File: config.mk
export PLATFORM = ihp-sg13g2
export DESIGN_NAME = program_loader
export DESIGN_NICKNAME = d
export VERILOG_FILES = /design/src/rtl/program_loader.sv
export SDC_FILE = /design/constraint.sdc
export NUM_CORES = 1
export LEC_CHECK = 0
export ABC_AREA = 1
export BUFFER_PORTS_ARGS = -buffer_cell sg13g2_buf_2
export CORE_MARGIN = 20
export CORE_UTILIZATION = 45
export CTS_CLUSTER_SIZE = 4
export DETAILED_ROUTE_END_ITERATION = 8
export SLEW_MARGIN = 20
export SYNTH_ARGS = -nofsm -noshare
export SYNTH_HDL_FRONTEND = slang
export SYNTH_SLANG_ARGS = --single-unit
File: constraint.sdc
create_clock -name clk -period 1.7 [get_ports clk]
set_clock_uncertainty 0.05 [all_clocks]
set_input_delay 0.085 -clock clk [delete_from_list [all_inputs] [get_ports clk]]
set_output_delay 0.085 -clock clk [all_outputs]
set_load 0.1 [all_outputs]
File: src/rtl/program_loader.sv
// Framed byte-stream loader: writes images into the 256-byte memory
// and holds the processor in reset until a checksummed frame lands.
//
// Ports:
//   clk, rst            clock, asynchronous active-high reset
//   in_data/in_valid    stream byte and its valid flag
//   in_ready            always 1 once out of reset (no back-pressure)
//   mem_addr/mem_data   registered write address/data (held when idle)
//   mem_we              one-cycle write pulse per payload byte
//   cpu_hold            processor hold; released only after a good frame
//   done/err            status of the last frame (mutually exclusive)
module program_loader #(
    parameter logic [7:0]  SYNC_BYTE = 8'hA5,
    parameter logic [15:0] TIMEOUT   = 16'd255
) (
    input  logic       clk,
    input  logic       rst,
    input  logic [7:0] in_data,
    input  logic       in_valid,
    output logic       in_ready,
    output logic [7:0] mem_addr,
    output logic [7:0] mem_data,
    output logic       mem_we,
    output logic       cpu_hold,
    output logic       done,
    output logic       err
);

    typedef enum logic [2:0] {
        ST_SYNC,
        ST_ADDR,
        ST_LEN,
        ST_DATA,
        ST_CSUM,
        ST_DONE,
        ST_ERR
    } state_t;

    state_t      state;
    state_t      state_nx;
    logic        ready_q;
    logic [15:0] idle;
    logic [7:0]  base;
    logic [7:0]  idx;
    logic [7:0]  cnt;
    logic [7:0]  csum;
    logic [7:0]  addr_q;
    logic [7:0]  data_q;
    logic        we_q;

    logic accept;
    logic in_frame;
    logic timeout_hit;

    assign accept   = in_valid & ready_q;
    assign in_frame = (state == ST_ADDR) || (state == ST_LEN) ||
                      (state == ST_DATA) || (state == ST_CSUM);
    // Fires on the edge where the idle count would reach TIMEOUT;
    // an accepted byte on that same edge takes priority.
    assign timeout_hit = in_frame && !accept &&
                         (idle == TIMEOUT - 16'd1);

    always_ff @(posedge clk or posedge rst) begin
        if (rst) begin
            state <= ST_SYNC;
        end else begin
            state <= state_nx;
        end
    end

    always_comb begin
        state_nx = state;
        in_ready = ready_q;
        mem_addr = addr_q;
        mem_data = data_q;
        mem_we   = we_q;
        done     = (state == ST_DONE);
        err      = (state == ST_ERR);
        cpu_hold = (state != ST_DONE);
        if (timeout_hit) begin
            state_nx = ST_ERR;
        end else if (accept) begin
            case (state)
                ST_SYNC, ST_DONE, ST_ERR: begin
                    if (in_data == SYNC_BYTE) begin
                        state_nx = ST_ADDR;
                    end
                end
                ST_ADDR: state_nx = ST_LEN;
                ST_LEN: begin
                    state_nx = (in_data == 8'h00) ? ST_CSUM : ST_DATA;
                end
                ST_DATA: begin
                    if (cnt == 8'h01) begin
                        state_nx = ST_CSUM;
                    end
                end
                ST_CSUM: begin
                    state_nx = (in_data == csum) ? ST_DONE : ST_ERR;
                end
                default: state_nx = ST_SYNC;
            endcase
        end
    end

    always_ff @(posedge clk or posedge rst) begin
        if (rst) begin
            ready_q <= 1'b0;
            idle    <= 16'd0;
            base    <= 8'h00;
            idx     <= 8'h00;
            cnt     <= 8'h00;
            csum    <= 8'h00;
            addr_q  <= 8'h00;
            data_q  <= 8'h00;
            we_q    <= 1'b0;
        end else begin
            ready_q <= 1'b1;
            we_q    <= 1'b0;
            if (!in_frame || accept || timeout_hit) begin
                idle <= 16'd0;
            end else begin
                idle <= idle + 16'd1;
            end
            if (accept) begin
                case (state)
                    ST_ADDR: begin
                        base <= in_data;
                        csum <= in_data;
                        idx  <= 8'h00;
                    end
                    ST_LEN: begin
                        cnt  <= in_data;
                        csum <= csum ^ in_data;
                    end
                    ST_DATA: begin
                        // 8-bit add wraps 0xFF back to 0x00
                        addr_q <= base + idx;
                        data_q <= in_data;
                        we_q   <= 1'b1;
                        csum   <= csum ^ in_data;
                        idx    <= idx + 8'h01;
                        cnt    <= cnt - 8'h01;
                    end
                    default: ;
                endcase
            end
        end
    end

endmodule

==> results.md <==
* Status: complete, but fails checks
* Violated checks: fanout limit
* Die Y at 158.1 um
* DRT Pass-1 Iters at 4
* Final Non-Filler Cells at 491
* CTS root buf: buf_4
* Power share of the clock group at 0.185
* Fin. max-slew vios at 0
* Die Wd at 158.1 um
* Final HPWL DP at 7702 um
* GPL Wtd Cong at 0.5011
* Final WS setup at 0.2146 ns
* Core area at 13340 um^2
* Flop pwr share at 0.504
* Worst skew pair latency at 0.33 ns
* Int Pwr at 4.290 mW
* Mapped Cells at 404
* Register area at 3380 um^2
* Yosys warns at 1
* Fin crit share at 0.8738
* CTS tree: done
* Sw Share at 0.3323
* Worst VDD drop at 12.67 mV
* Total of fill cells in the finished design at 765
* 1st-iter DRT viols at 116
* Relative slew slack at 0.8572
* Area of the multi-input gates at 2533 um^2
* CTS clock-pin slew for the worst setup and hold paths at 0.03 ns
* Final setup fails at 0
* H-tree depth at 4
* RSZ-0062 raised after global routing: no
* Fmax at 673.2 MHz
* Layout cell share with drive strength beyond 1 at 0.1385
* Max cap viols at 0
* WP data required at 1.86 ns
* R2R depth at 15
* Initial Utilization at 0.4703
* Vias in the first global route at 2882
* Avg WL per Cell at 20.56 um
* Area after DPL at 6692 um^2
* HP Class: primary input to register
* ANT cells at 0
* Largest net degree at the start of global routing at 17
* WP data arrival at 1.65 ns
* Startpoint types: register
* Bufs on Longest Clock Path at 2
* Total Wirelength at 10090 um
* Distinct cells, synth at 27
* Syn Std Cell Area at 6272 um^2
* Start point of the critical path: idle[0]$_DFF_PP0_
* Final ANT Viol Nets at 0
* # IOs at 32
* Pwr/cell area at 881.4 nW/um^2
* Worst setup path end: idle[15]$_DFF_PP0_
* Setup Fix Bufs, Post-CTS at 0
* DP Worst Slack at 0.2395 ns
* Vias/cell at 5.705
* CTS Buf Count at 17
* DIE AREA at 24980 um^2
* Critical path endpoint category: register
* PortBufs at 31
* Post-Place Cells at 454
* Crit Path Category: register to register
* Post-synthesis sequential area ratio at 0.5389
* Final Hold Fails at 0
* Synth-to-Final Area Change at 16.23%
* Combinational power share at 0.312
* Min cycle time layout at 1.485 ns
* Post-synthesis register bit count at 69
* Reg2Reg Setup Slack at 0.21 ns
* Reg2reg end: idle[15]$_DFF_PP0_
* Residual DRC at 0
* GRT Util Overall at 0.05942
* TAP cells at 0
* Post-synthesis net count at 415
* Slew @ Worst Pin at 0.3580 ns
* Worst r2r src: idle[0]$_DFF_PP0_
* Net Sw Power at 2.135 mW
* Dominant synthesized flop cell: dfrbpq_1
* Hold Path Depth at 5
* Setup TNS at 0 ns
* Final nets at 493
* First-pass GRT wire length at 16700 um
* Rows at 30
* Initial antenna violation count at 0
* Final instance area at 7290 um^2
* Syn Area/Cell at 15.53 um^2
* Clock sink total at 69
* Max-fanout violation count at 1
* CTS resizes at 0
* Via count at 2801
* CP max FO at 4
* Total grt overflow at 0
* Leak Pwr at 413.6 nW
-- power groups by stage --
stage,Sequential [mW],Combinational [mW],Clock [mW]
floorplan,3.84,0.973,0
global placement,3.25,1.96,0
detailed placement,3.26,1.99,0
CTS,3.24,2.01,1.21
global route,3.29,2.16,1.27
finish,3.24,2.00,1.19
-- worst max-delay path, cell delays in order, from the launching register on --
cell and delay, ns:
dfrbpq_1 0.22, nand2_2 0.09, inv_4 0.04, nand2_2 0.05, nor2b_2 0.09, nand2_2 0.07
nor2_2 0.08, inv_2 0.05, nor3_2 0.12, nand2_2 0.07, inv_2 0.05, nand2_2 0.06
nor3_2 0.12, nand2_2 0.07, xor2_1 0.10, nor2_1 0.05
-- cell usage in the layout, fill, tap and decap left out, drive strengths merged --
| master | netlist | final |
|---|---|---|
| nand3 | 9 | 9 |
| a21oi | 38 | 38 |
| nand2b | 2 | 2 |
| xnor2 | 9 | 9 |
| a22oi | 7 | 7 |
| tiehi | 1 | 1 |
| xor2 | 21 | 21 |
| buf | 7 | 74 |
| a21o | 1 | 1 |
| and3 | 1 | 1 |
| nand4 | 4 | 4 |
| dfrbpq | 69 | 69 |
| dlygate4sd3 | 0 | 9 |
| inv | 52 | 63 |
| a221oi | 1 | 1 |
| nor2 | 64 | 64 |
| nand2 | 61 | 61 |
| nor4 | 6 | 6 |
| o21ai | 19 | 19 |
| nor2b | 5 | 5 |
| nand3b | 1 | 1 |
| nor3 | 26 | 26 |
-- stage by stage --
stage | util | hold WS (ns) | total power [mW]
after floorplan | - | 0.1470 | 4.818
after global placement | 0.5018 | 0.2287 | 5.216
after detailed placement | 0.5018 | 0.2336 | 5.254
after CTS | 0.5467 | 0.1608 | 6.469
after global routing | 0.5467 | 0.2038 | 6.730
final | 0.5467 | 0.1773 | 6.426
-- routing by layer --
layer	wire [um]	track usage	vias to the layer above	share of wire
Metal5	3	0	-	0.00030
Metal4	188	0	2	0.019
Metal3	4650	0.09891	40	0.46
Metal2	5251	0.1436	1230	0.52
Metal1	-	-	1529	-
-- state kept, by name, indices dropped and copies added, names as in the netlist --
name / count
csum: 8
idx: 8
mem_we: 1
mem_addr: 8
cnt: 8
mem_data: 8
base: 8
in_ready: 1
idle: 16
state: 3
-- worst min-delay path by stage --
stage	start	endpoint	slack, ns
floorplan	in_data[3]	base[3]$_DFFE_PP0P_	0.15
finish	in_valid	csum[6]$_DFFE_PP0P_	0.18
detailed placement	mem_addr[4]$_DFFE_PP0P_	mem_addr[4]$_DFFE_PP0P_	0.23
CTS	in_valid	state[0]$_DFFE_PP0P_	0.16
global placement	mem_addr[4]$_DFFE_PP0P_	mem_addr[4]$_DFFE_PP0P_	0.23
global route	in_valid	state[0]$_DFFE_PP0P_	0.20
-- repair_timing --
action                     CTS  global route
hold endpoints to repair    23             0
hold buffers                 9             0
setup endpoints to repair    0             0
-- layout make-up --
| class | count | area share |
|---|---|---|
| Timing Repair Buffer | 66 | 0.08462 |
| Multi-Input combinational cell | 275 | 0.3474 |
| Tie cell | 1 | 0.0009955 |
| Clock inverter | 11 | 0.008213 |
| Clock buffer | 17 | 0.05376 |
| Inverter | 52 | 0.04131 |
| Sequential cell | 69 | 0.4637 |
-- logic make-up (layout without fill, tap and decap cells) --
kind of cell / Yosys count / count (layout) / synth area share
compound gates: 66 / 66 / 0.09889
xor+xnor: 30 / 30 / 0.06943
buf+inv: 59 / 146 / 0.05612
flops: 69 / 69 / 0.5389
other cells: 1 / 1 / 0.001157
simple gates: 179 / 179 / 0.2355
-- synthesized netlist by cell type (3+ instances only) --
library cell | instances | area (um^2)
inv_1 | 44 | 239.5
dfrbpq_1 | 69 | 3380
a22oi_1 | 7 | 75.94
o21ai_1 | 19 | 172.4
nand2_2 | 6 | 65.32
nor3_1 | 23 | 208.7
xnor2_1 | 9 | 130.6
buf_1 | 7 | 50.80
nand4_1 | 4 | 43.55
nand3_1 | 9 | 81.65
inv_2 | 7 | 50.80
nor2b_1 | 4 | 36.29
a21oi_1 | 38 | 344.7
nor4_1 | 6 | 65.32
xor2_1 | 21 | 304.8
nand2_1 | 55 | 399.2
nor2_1 | 62 | 450.0
nor3_2 | 3 | 48.99
(Power assumes the default switching activity.)
